`src/rtl/mem_pkg.sv`:
```
// Shared definitions for the 128x16 SRAM subsystem: geometry constants and
// the controller state encoding, used by sram, sram_ctrl and the cache.
package mem_pkg;

    localparam int AW    = 8;
    localparam int DW    = 16;
    localparam int DEPTH = 128;
    localparam int LEN_W = 2;

    typedef enum logic [1:0] {
        ST_IDLE = 2'd0,
        ST_WR   = 2'd1,
        ST_RD   = 2'd2,
        ST_ERR  = 2'd3
    } mem_state_t;

endpackage

```
`src/rtl/sram_ctrl.sv`:
```
// Burst sequencer for the single-port SRAM. Accepts 1-4 word read/write
// requests, walks the SRAM pins beat by beat and returns read words through
// a registered stage with a one-cycle rvalid strobe.
module sram_ctrl
    import mem_pkg::*;
#(
    parameter int AW    = mem_pkg::AW,
    parameter int DW    = mem_pkg::DW,
    parameter int DEPTH = mem_pkg::DEPTH
) (
    input  logic             clk,
    input  logic             rst_n,
    input  logic             req_valid,
    output logic             req_ready,
    input  logic             req_we,
    input  logic [AW-1:0]    req_addr,
    input  logic [LEN_W-1:0] req_len,
    input  logic [DW-1:0]    wdata,
    input  logic             wdata_valid,
    output logic             wdata_ready,
    output logic [DW-1:0]    rdata,
    output logic             rvalid,
    output logic             done,
    output logic             err,
    output logic [AW-1:0]    sram_addr,
    output logic [DW-1:0]    sram_din,
    output logic             sram_we,
    input  logic [DW-1:0]    sram_dout
);

    mem_state_t       state, state_nxt;
    logic [AW-1:0]    cur;
    logic [LEN_W-1:0] left;
    logic             accept;
    logic             beat;
    logic             last_beat;

    // Burst address advance: wraps modulo DEPTH so the top bit never sets.
    function automatic logic [AW-1:0] addr_inc(input logic [AW-1:0] a);
        if (a == AW'(DEPTH - 1))
            return '0;
        return a + AW'(1);
    endfunction

    assign accept    = req_valid && req_ready;
    assign last_beat = beat && (left == '0);

    // State register.
    always_ff @(posedge clk or negedge rst_n) begin
        if (!rst_n)
            state <= ST_IDLE;
        else
            state <= state_nxt;
    end

    // Next state, handshake signals and SRAM pin drive.
    always_comb begin
        state_nxt   = state;
        req_ready   = 1'b0;
        wdata_ready = 1'b0;
        sram_addr   = '0;
        sram_din    = '0;
        sram_we     = 1'b0;
        beat        = 1'b0;
        unique case (state)
            ST_IDLE: begin
                req_ready = rst_n;
                if (req_valid && rst_n) begin
                    if (req_addr >= AW'(DEPTH))
                        state_nxt = ST_ERR;
                    else if (req_we)
                        state_nxt = ST_WR;
                    else
                        state_nxt = ST_RD;
                end
            end
            ST_WR: begin
                wdata_ready = 1'b1;
                sram_addr   = cur;
                sram_din    = wdata;
                sram_we     = wdata_valid;
                beat        = wdata_valid;
                if (wdata_valid && (left == '0))
                    state_nxt = ST_IDLE;
            end
            ST_RD: begin
                sram_addr = cur;
                beat      = 1'b1;
                if (left == '0)
                    state_nxt = ST_IDLE;
            end
            ST_ERR: begin
                state_nxt = ST_IDLE;
            end
            default: begin
                state_nxt = ST_IDLE;
            end
        endcase
    end

    // Burst address and remaining-beat counters.
    always_ff @(posedge clk or negedge rst_n) begin
        if (!rst_n) begin
            cur  <= '0;
            left <= '0;
        end else if (accept) begin
            cur  <= req_addr;
            left <= req_len;
        end else if (beat) begin
            cur  <= addr_inc(cur);
            left <= left - LEN_W'(1);
        end
    end

    // ---- read-return stage: SRAM output registered, status pulses ----
    // Read-data capture plus one-cycle rvalid/done/err strobes.
    always_ff @(posedge clk or negedge rst_n) begin
        if (!rst_n) begin
            rdata  <= '0;
            rvalid <= 1'b0;
            done   <= 1'b0;
            err    <= 1'b0;
        end else begin
            rvalid <= 1'b0;
            done   <= last_beat;
            err    <= (state == ST_ERR);
            if (state == ST_RD) begin
                rdata  <= sram_dout;
                rvalid <= 1'b1;
            end
        end
    end

endmodule
```
`config.mk`:
```
export PLATFORM = asap7
export DESIGN_NAME = sram_ctrl
export DESIGN_NICKNAME = d
export VERILOG_FILES = /design/src/rtl/mem_pkg.sv /design/src/rtl/sram_ctrl.sv
export SDC_FILE = /design/constraint.sdc
export NUM_CORES = 1
export LEC_CHECK = 0
export ABC_AREA = 1
export BUFFER_PORTS_ARGS = -buffer_cell BUFx4_ASAP7_75t_R
export CAP_MARGIN = 20
export CELL_PAD_IN_SITES_DETAIL_PLACEMENT = 2
export CELL_PAD_IN_SITES_GLOBAL_PLACEMENT = 2
export CORE_MARGIN = 2.5
export CORE_UTILIZATION = 30
export CORNER = BC
export CTS_BUF_LIST = BUFx8_ASAP7_75t_R BUFx16f_ASAP7_75t_R
export DETAILED_ROUTE_END_ITERATION = 8
export PLACE_DENSITY_LB_ADDON = 0.15
export SYNTH_ARGS = -nofsm -noshare
export SYNTH_HDL_FRONTEND = slang
export SYNTH_SLANG_ARGS = --single-unit
```
`constraint.sdc`:
```
# times in ps, capacitances in fF
create_clock -name clk -period 490 [get_ports clk]
set_clock_uncertainty 5 [all_clocks]
set_input_delay 24.5 -clock clk [delete_from_list [all_inputs] [get_ports clk]]
set_output_delay 24.5 -clock clk [all_outputs]
set_load 1 [all_outputs]
```
==> flow_summary_export.csv, run 1 <==
group,metric,value,unit
timing,fin_crit_sh,61.8,%
clocking,cts_tree,"done",
logic_synthesis,synth_comb_area_leader,"simple AND/OR/NAND/NOR gates",
cells_and_area,seq_area,11.8,sq um
logic_synthesis,ys_ff_latch,31,
critical_path,crit_required,507,ps
logic_synthesis,synthAdderAreaFrac,0,%
die,die_w,14.6,um
timing,tightest_slew,150,ps
logic_synthesis,yosys.area_share.simple,31.1,%
clocking,cts_sinks,31,
logic_synthesis,synth.distinct_cells,18,
cells_and_area,fill_cells,609,
cells_and_area,final_nets,390,
timing,max_freq,3.30,GHz
critical_path,cp_top_family,"simple AND/OR/NAND/NOR gates",
die,fp.dieArea,214,sq um
critical_path,crit_path_end_kind,"register",
cells_and_area,drive_gt1_share,35.3,%
grt,grt_max_degree,35,
cells_and_area,area_growth_syn_to_layout,46.2,%
die,coreArea,87.7,sq um
critical_path,critPathLaunchType,"register",
routing,drcViolationCount,0,
routing,ant_nets,0,
timing,layout_min_cycle_time,303,ps
clocking,ctsHtreeMaxLevel,2,
pwr,power_leakage,0.0213,uW
die,start_util,31.8,%
critical_path,critPathBufInv,1,
timing,setup_tns,0,ps
outcome,outcome,"complete, no violations",
clocking,cts_inserted_buffers,5,
routing,wl_per_cell,2.09,um
place,pre_cts_slack,190,ps
routing,drt_iter0_markers,44,
grt,grt_pass1_wl,1290,um
die,row_count,34,
clocking,cts_max_path_buffers,2,
critical_path,path_class,"reg -> reg",
clocking,clk_latency,36,ps
logic_synthesis,ys_warn_count,1,
logic_synthesis,synth_cells,222,
clocking,post_cts_resized,0,
timing,final-hold-violation-count,0,
logic_synthesis,synth_seq_area_share,42.2,%
critical_path,crit_fanout,23,
pwr,p_per_area,16900,nW/um^2
job,drv_cap,0,
critical_path,cp.arrival,320,ps
logic_synthesis,syn_avg_cell_area,0.126,sq um
cells_and_area,diodes,0,
timing,final.setup.worst_slack,187,ps
timing,finalSetupViolCount,0,
routing,drt_wl_total,861,um
place,place_congestion,0.519,
pwr,max-vdd-ir-drop,2.92,mV
critical_path,slowest_delay,95,ps
min_path,hold_class,"in -> async",
routing,dr.pass1.iters,2,
logic_synthesis,synth-compound-area-share,16.2,%
routing,vias_per_cell,5.40,
critical_path,critPathMostFrequentCell,"NOR2x1",
clocking,cts.clk_slew.worst_paths,11,ps
timing,rsz0062_at_grt,"false",
die,io_pins,93,
grt,overflow,0,
clocking,cts-root-buf,"BUFx8",
place,dpl.hpwl,713,um
timing,slew_violations,0,
timing,max_slew_margin,53.2,%
grt,grtUsageTotal,4.85,%
logic_synthesis,synth_xor_area_share,0.576,%
grt,grt_pass1_vias,2342,
cells_and_area,multi_input_area,13.3,sq um
place,io_buffers,92,
logic_synthesis,syn_area,27.9,sq um
critical_path,cp_slowest_cell,"DFFASRHQNx1",
routing,via_count,2220,
die,die_h,14.6,um
critical_path,cp_cell_sequence,"NAND2x1, NOR2x1, INVx1, NAND2x2, NOR2x1, AOI21x1",
[cells by family after synthesis]
family,after synthesis
xor+xnor,1
simple gates,95
other cells,1
flops,31
buf+inv,50
compound gates,44
[flip-flops by register name, summed over array words and instances (netlist names)]
| register | count |
|---|---|
| rdata | 16 |
| cur | 8 |
| left | 2 |
| state | 2 |
| done | 1 |
| err | 1 |
| rvalid | 1 |
[placed cells by master (no fill, tap or decap)]
| cell | count |
|---|---|
| TIEHIx1 | 31 |
| NOR2x1 | 30 |
| BUFx2 | 1 |
| XOR2x2 | 1 |
| AOI21x1 | 10 |
| DFFASRHQNx1 | 31 |
| NAND2x1 | 30 |
| INVx1 | 41 |
| INVx3 | 1 |
| INVx5 | 1 |
| OA21x2 | 3 |
| AND3x1 | 17 |
| AND2x2 | 12 |
| NAND2x2 | 1 |
| NOR2x2 | 4 |
| BUFx4 | 92 |
| BUFx8 | 5 |
| AO21x1 | 20 |
| OAI21x1 | 11 |
| NAND3x1 | 1 |
[metal layers]
metal  vias to the layer above  GRT usage (%)  wire (um)
M3                         132           8.59        348
M4                          48           2.75        106
M1                         886              -          -
M6                           0              0          0
M7                           -              0          0
M5                           2           2.89         77
M2                        1152           9.77        329
[repair_timing]
action	CTS	global route
setup endpoints to repair	0	0
hold buffers	1	0
endpoints found under the hold margin	31	0
setup buffers	0	0
[cell usage after synthesis]
| cell | instances | area share, % |
|---|---|---|
| AND2x2 | 12 | 3.8 |
| AND3x1 | 17 | 5.3 |
| AO21x1 | 20 | 6.3 |
| AOI21x1 | 10 | 4.2 |
| BUFx2 | 6 | 1.6 |
| BUFx6f | 3 | 1.6 |
| DFFASRHQNx1 | 31 | 42 |
| INVx1 | 40 | 6.3 |
| INVx5 | 1 | 0.37 |
| NAND2x1 | 30 | 9.4 |
| NAND2x2 | 1 | 0.52 |
| NAND3x1 | 1 | 0.58 |
| NOR2x1 | 30 | 9.4 |
| NOR2x2 | 4 | 2.1 |
| OA21x2 | 3 | 1.1 |
| OAI21x1 | 11 | 4.6 |
| TIEHIx1 | 1 | 0.16 |
| XOR2x2 | 1 | 0.58 |
[worst reg2reg max path: cells and delay by family (launching register included)]
kind | cells | stage delay (ps)
AND/OR/NAND/NOR | 4 | 128
flip-flops | 1 | 95
buffers and inverters | 1 | 52
AO/OA/AOI/OAI | 1 | 10
[area by class of cell]
| class | count | share of cell area, % |
|---|---|---|
| clock buffers | 5 | 2.15 |
| inverters | 41 | 4.55 |
| well taps | 68 | 4.87 |
| multi-input cells | 140 | 32.7 |
| clock inverters | 2 | 0.286 |
| flip-flops and latches | 31 | 28.8 |
| tie cells | 31 | 3.33 |
| repair buffers | 93 | 23.2 |
[path summary, 6_finish.rpt]
kind,startpoint,to,slack [ps],cells after the start
max,state[1],cur[2],187,6
min,rst_n,cur[1],0.7,2
max reg2reg,state[1],cur[2],187,6
min reg2reg,left[1],left[1],35,1
max in group asynchronous,rst_n,rdata[10],451,2
min in group clk,sram_dout[4],rdata[4],2,2
[metrics by stage]
| stage | total power (uW) | std cells | utilization, % | area [sq um] | hold slack, ps |
|---|---|---|---|---|---|
| 2_1_floorplan | 483 | 252 | - | 29.2 | 2.60 |
| 3_3_place_gp | 611 | 403 | 45.2 | 39.7 | 32.0 |
| 3_5_place_dp | 617 | 403 | 45.2 | 39.7 | 32.5 |
| 4_1_cts | 701 | 411 | 46.4 | 40.7 | 1.46 |
| 5_1_grt | 724 | 411 | 46.4 | 40.7 | 0.130 |
| 6_report | 689 | 411 | 46.4 | 40.7 | 0.667 |
[report_power, final]
group          total (uW)  leakage, uW  internal (uW)  switching, uW
logic                 395       0.0170            201            194
registers             212      0.00354            161           51.5
clock network        82.4     0.000826           47.6           34.8
total                 689       0.0213            409            280
Power figures use the tool's default switching activity.
==> run 2: changes to the inputs <==
- CORE_UTILIZATION: 30 -> 26
- clock period: 490 -> 260 ps (I/O delays scaled with it)
==> flow_summary_export.csv, run 2 (synthesis gave the netlist of run 1 again) <==
group,metric,value,unit
outcome,outcome,"complete, no violations",
pwr,power_frac_comb,57.7,%
die,start_util,27.2,%
timing,layout_min_cycle_time,244,ps
timing,fin_crit_sh,93.7,%
pwr,p_seq_share,29.0,%
critical_path,cp_slowest_cell,"DFFASRHQNx1",
timing,final-hold-violation-count,0,
grt,grt_max_degree,34,
place,io_buffers,92,
timing,setup_tns,0,ps
die,io_pins,93,
cells_and_area,reg_top3,"rdata (16), cur (8)",
routing,vias_per_cell,5.36,
cells_and_area,drive_gt1_share,39.8,%
routing,drcViolationCount,0,
die,die_w,15.4,um
pwr,max-vdd-ir-drop,6.87,mV
clocking,cts_sinks,31,
routing,via_count,2363,
cells_and_area,fill_cells,716,
cells_and_area,final_common_cell,"BUFx4",
grt,m3_usage,8.54,%
place,place_congestion,0.501,
die,row_count,37,
timing,rsz0062_at_grt,"false",
grt,grt_pass1_vias,2416,
cells_and_area,final_nets,413,
clocking,cts_max_path_buffers,2,
cells_and_area,largest_register_ffs,16,
pwr,power_leakage,0.0227,uW
critical_path,cp.arrival,226,ps
timing,whs,1.48,ps
place,dpl.hpwl,725,um
timing,finalSetupViolCount,0,
job,drv_cap,0,
pwr,switching_share,40.3,%
clocking,postCtsSetupBuffers,0,
grt,grtUsageTotal,4.59,%
routing,drt_wl_total,889,um
routing,wl_per_cell,2.02,um
grt,top_usage_layer,"M3",
clocking,cts_tree,"done",
critical_path,crit_fanout,18,
grt,grt_util_m2,8.51,%
place,pre_cts_slack,52.8,ps
pwr,power.internal,795,uW
critical_path,crit_path_end_kind,"output port",
die,die_h,15.4,um
clocking,cts_inserted_buffers,5,
critical_path,slowest_delay,68,ps
timing,tightest_slew,93.2,ps
clocking,clk_latency,36,ps
clocking,cts.clk_slew.worst_paths,11,ps
pwr,power_switching,537,uW
critical_path,cp_cell_sequence,"INVx5, NAND2x1, NAND2x1, AND2x2, BUFx4",
cells_and_area,diodes,0,
die,coreArea,102,sq um
clocking,cts-root-buf,"BUFx8",
timing,final.setup.worst_slack,16.3,ps
critical_path,crit_required,242,ps
critical_path,critPathLaunchType,"register",
critical_path,path_class,"reg -> out",
grt,grt_pass1_wl,1340,um
cells_and_area,final_cell_mix,"92 x BUFx4, 40 x INVx1, 31 x DFFASRHQNx1, 31 x TIEHIx1",
clocking,ctsHtreeMaxLevel,2,
critical_path,critPathMostFrequentCell,"NAND2x1",
routing,drt_iter0_markers,25,
timing,max_freq,4.10,GHz
grt,grt_use_m4,3.08,%
routing,ant_nets,0,
min_path,hold_class,"in -> reg",
grt,overflow,0,
die,fp.dieArea,236,sq um
timing,max_slew_margin,70.9,%
timing,slew_violations,0,
cells_and_area,area_growth_syn_to_layout,54.0,%
pwr,clkPwrFrac,13.3,%
routing,dr.pass1.iters,2,
cells_and_area,regMostFlops,"rdata",
pwr,p_per_area,31000,nW/um^2
run 2: cell types whose count changed in the layout (fill, tap and decap cells not counted), sizes merged:
cell | before | now
BUF | 98 | 122
run 2: power by group through the flow:
| stage | logic [uW] | registers [uW] | clock network, uW |
|---|---|---|---|
| 2_1_floorplan | 536 | 375 | 0 |
| 3_3_place_gp | 771 | 389 | 0 |
| 6_report | 769 | 386 | 177 |
| 5_1_grt | 820 | 394 | 186 |
| 4_1_cts | 786 | 387 | 181 |
| 3_5_place_dp | 778 | 391 | 0 |
run 2: cell type report:
| type | count | area (sq um) | area share [%] |
|---|---|---|---|
| multi-input cells | 140 | 13.3 | 31.1 |
| flip-flops and latches | 31 | 11.8 | 27.4 |
| repair buffers | 116 | 11.3 | 26.2 |
| well taps | 74 | 2.16 | 5.03 |
| inverters | 41 | 1.85 | 4.32 |
| tie cells | 31 | 1.36 | 3.16 |
| clock buffers | 6 | 1.05 | 2.45 |
| clock inverters | 2 | 0.131 | 0.306 |
run 2: metal layers:
metal	vias to the layer above	share of wire [%]	wire length (um)
M3	127	43	383
M7	-	0	0
M6	0	0	0
M1	933	-	-
M4	59	12	104
M5	0	9.3	83
M2	1244	36	318
run 2: worst max-delay path, delay by kind of cell, from the launching register on:
| family | cells | cell delay, ps |
|---|---|---|
| buffers and inverters | 2 | 41 |
| flip-flops | 1 | 68 |
| AND/OR/NAND/NOR | 3 | 77 |
run 2: worst paths after layout:
kind / startpoint / slack (ps) / cells past startpoint / to
max in group asynchronous: rst_n / 216 / 3 / done
worst max register to register: state[0] / 55 / 5 / state[1]
min in group asynchronous: rst_n / 5 / 3 / rdata[9]
worst min-delay path: req_addr[2] / 1 / 4 / cur[2]
worst min register to register: left[1] / 35 / 1 / left[1]
worst max-delay path: state[0] / 16 / 5 / sram_addr[0]
run 2: timing repair:
item,in CTS,in global routing
resized for setup,0,0
setup endpoints to repair,0,0
hold buffers,20,0
endpoints found under the hold margin,20,0
run 2: per-stage QoR:
step,instance area (sq um),utilization (%),cells,total power (uW)
4_1_cts,42.9,41.8,441,1350
2_1_floorplan,29.2,-,252,911
6_report,42.9,41.8,441,1330
3_3_place_gp,40.3,39.3,413,1160
5_1_grt,42.9,41.8,441,1400
3_5_place_dp,40.3,39.3,413,1170
==> run 3: changes to the inputs <==
- CELL_PAD_IN_SITES_DETAIL_PLACEMENT: 2 -> default
- CELL_PAD_IN_SITES_GLOBAL_PLACEMENT: 2 -> default
- CORE_UTILIZATION: 26 -> 30
==> flow_summary_export.csv, run 3 (synthesis gave the netlist of run 1 again) <==
group,metric,value,unit
min_path,min_path_cells,4,
die,die_h,14.6,um
routing,drt_wl_total,765,um
die,coreArea,87.7,sq um
grt,grtUsageTotal,4.39,%
pwr,switching_share,39.1,%
cells_and_area,final_nets,414,
job,drv_cap,0,
routing,dr.pass1.iters,3,
clocking,clk_latency,36,ps
clocking,cts_sinks,31,
clocking,post_cts_resized,0,
critical_path,path_class,"reg -> out",
grt,grt_pass1_wl,1190,um
critical_path,reg2reg_depth,5,
routing,wl_m4,99,um
cells_and_area,final_cell_mix,"92 x BUFx4, 41 x INVx1, 31 x DFFASRHQNx1, 31 x TIEHIx1",
clocking,cts-root-buf,"BUFx8",
clocking,cts_max_path_buffers,2,
pwr,power_frac_comb,57.0,%
place,place_area,40.0,sq um
cells_and_area,largest_register_ffs,16,
routing,wl_per_cell,1.75,um
grt,overflow,0,
timing,rsz0062_at_grt,"false",
cells_and_area,fin_area,42.8,sq um
critical_path,cp.arrival,224,ps
routing,wl_m2,276,um
die,row_count,34,
clocking,ctsHtreeMaxLevel,2,
critical_path,crit_path_end_kind,"output port",
timing,slew_violations,0,
die,start_util,31.8,%
timing,tightest_slew,102,ps
cells_and_area,fill_cells,492,
critical_path,crit_required,242,ps
cells_and_area,final_common_cell,"BUFx4",
pwr,clkPwrFrac,14.1,%
die,fp.dieArea,214,sq um
timing,fin_crit_sh,93.1,%
grt,grt_pass1_vias,2172,
clocking,cts.hold.buffers_added,21,
timing,layout_min_cycle_time,242,ps
min_path,hold_class,"in -> reg",
routing,drcViolationCount,0,
cells_and_area,area_growth_syn_to_layout,53.7,%
routing,drt_iter0_markers,83,
pwr,p_per_area,31100,nW/um^2
clocking,postCtsSetupBuffers,0,
pwr,p_seq_share,28.9,%
cells_and_area,regMostFlops,"rdata",
grt,grt_max_degree,34,
cells_and_area,seq_area,11.8,sq um
pwr,max-vdd-ir-drop,6.27,mV
outcome,outcome,"complete, no violations",
place,dpl.hpwl,625,um
cells_and_area,multi_input_area,13.3,sq um
cells_and_area,final_util,48.8,%
cells_and_area,drive_gt1_share,39.7,%
timing,setup_tns,0,ps
routing,ant_nets,0,
pwr,power_leakage,0.0228,uW
timing,finalSetupViolCount,0,
place,io_buffers,92,
pwr,power_switching,521,uW
pwr,power.internal,810,uW
timing,final-hold-violation-count,0,
routing,vias_per_cell,5.07,
cells_and_area,diodes,0,
cells_and_area,reg_top3,"rdata (16), cur (8)",
timing,max_slew_margin,68.2,%
die,die_w,14.6,um
place,place_congestion,0.506,
die,io_pins,93,
clocking,cts_tree,"done",
routing,via_count,2211,
timing,max_freq,4.13,GHz
routing,highest_layer,"M5",
clocking,cts.clk_slew.worst_paths,11,ps
critical_path,crit_fanout,18,
clocking,cts_inserted_buffers,5,
critical_path,critPathLaunchType,"register",
routing,routed-wl-m3,318,um
run 3: cell types whose count changed in the layout (fill, tap and decap cells not counted):
cell / delta
BUFx2: +1
BUFx3: +1
BUFx6f: -1
BUFx8: +1
INVx1: +1
INVx2: -1
INVx3: -1
run 3: path summary, 6_finish.rpt:
path	start	endpoint	slack [ps]
worst max-delay path	state[0]	sram_addr[5]	18
worst min-delay path	req_addr[2]	cur[2]	2
worst max register to register	state[0]	rdata[13]	54
worst min register to register	left[1]	left[1]	35
max in group asynchronous	rst_n	left[1]	210
min in group asynchronous	rst_n	rdata[9]	18
run 3: final cells by class:
cell class	count	area share, %
tie cells	31	3.17
clock inverters	1	0.102
multi-input cells	140	31.2
inverters	41	4.32
flip-flops and latches	31	27.4
repair buffers	117	26.3
clock buffers	7	2.86
well taps	68	4.63
run 3: critical path, stage by stage (launching register included):
cell         delay [ps]
DFFASRHQNx1          69
INVx5                22
NAND2x1              24
NAND2x1              27
AND2x2               24
BUFx4                18
run 3: power groups by stage:
stage | clock network, uW | registers (uW) | logic [uW]
3_3_place_gp | 0 | 388 | 762
3_5_place_dp | 0 | 390 | 764
6_report | 188 | 385 | 758
2_1_floorplan | 0 | 375 | 536
4_1_cts | 191 | 386 | 773
5_1_grt | 195 | 393 | 808
run 3: per-layer routing:
metal  GRT usage [%]  vias to the layer above
M1                 -                      935
M2              8.52                     1095
M3              7.85                      118
M4              2.90                       63
M5              2.46                        0
M6                 0                        0
M7                 0                        -
run 3: through the flow:
step	total power (uW)	setup WS, ps	instances	hold WS (ps)
5_1_grt	1400	5.18	436	1.76
6_report	1330	17.9	436	1.63
2_1_floorplan	911	86.6	252	-8.90
3_5_place_dp	1150	54.9	407	20.7
3_3_place_gp	1150	58.7	407	20.3
4_1_cts	1350	15.3	436	1.23
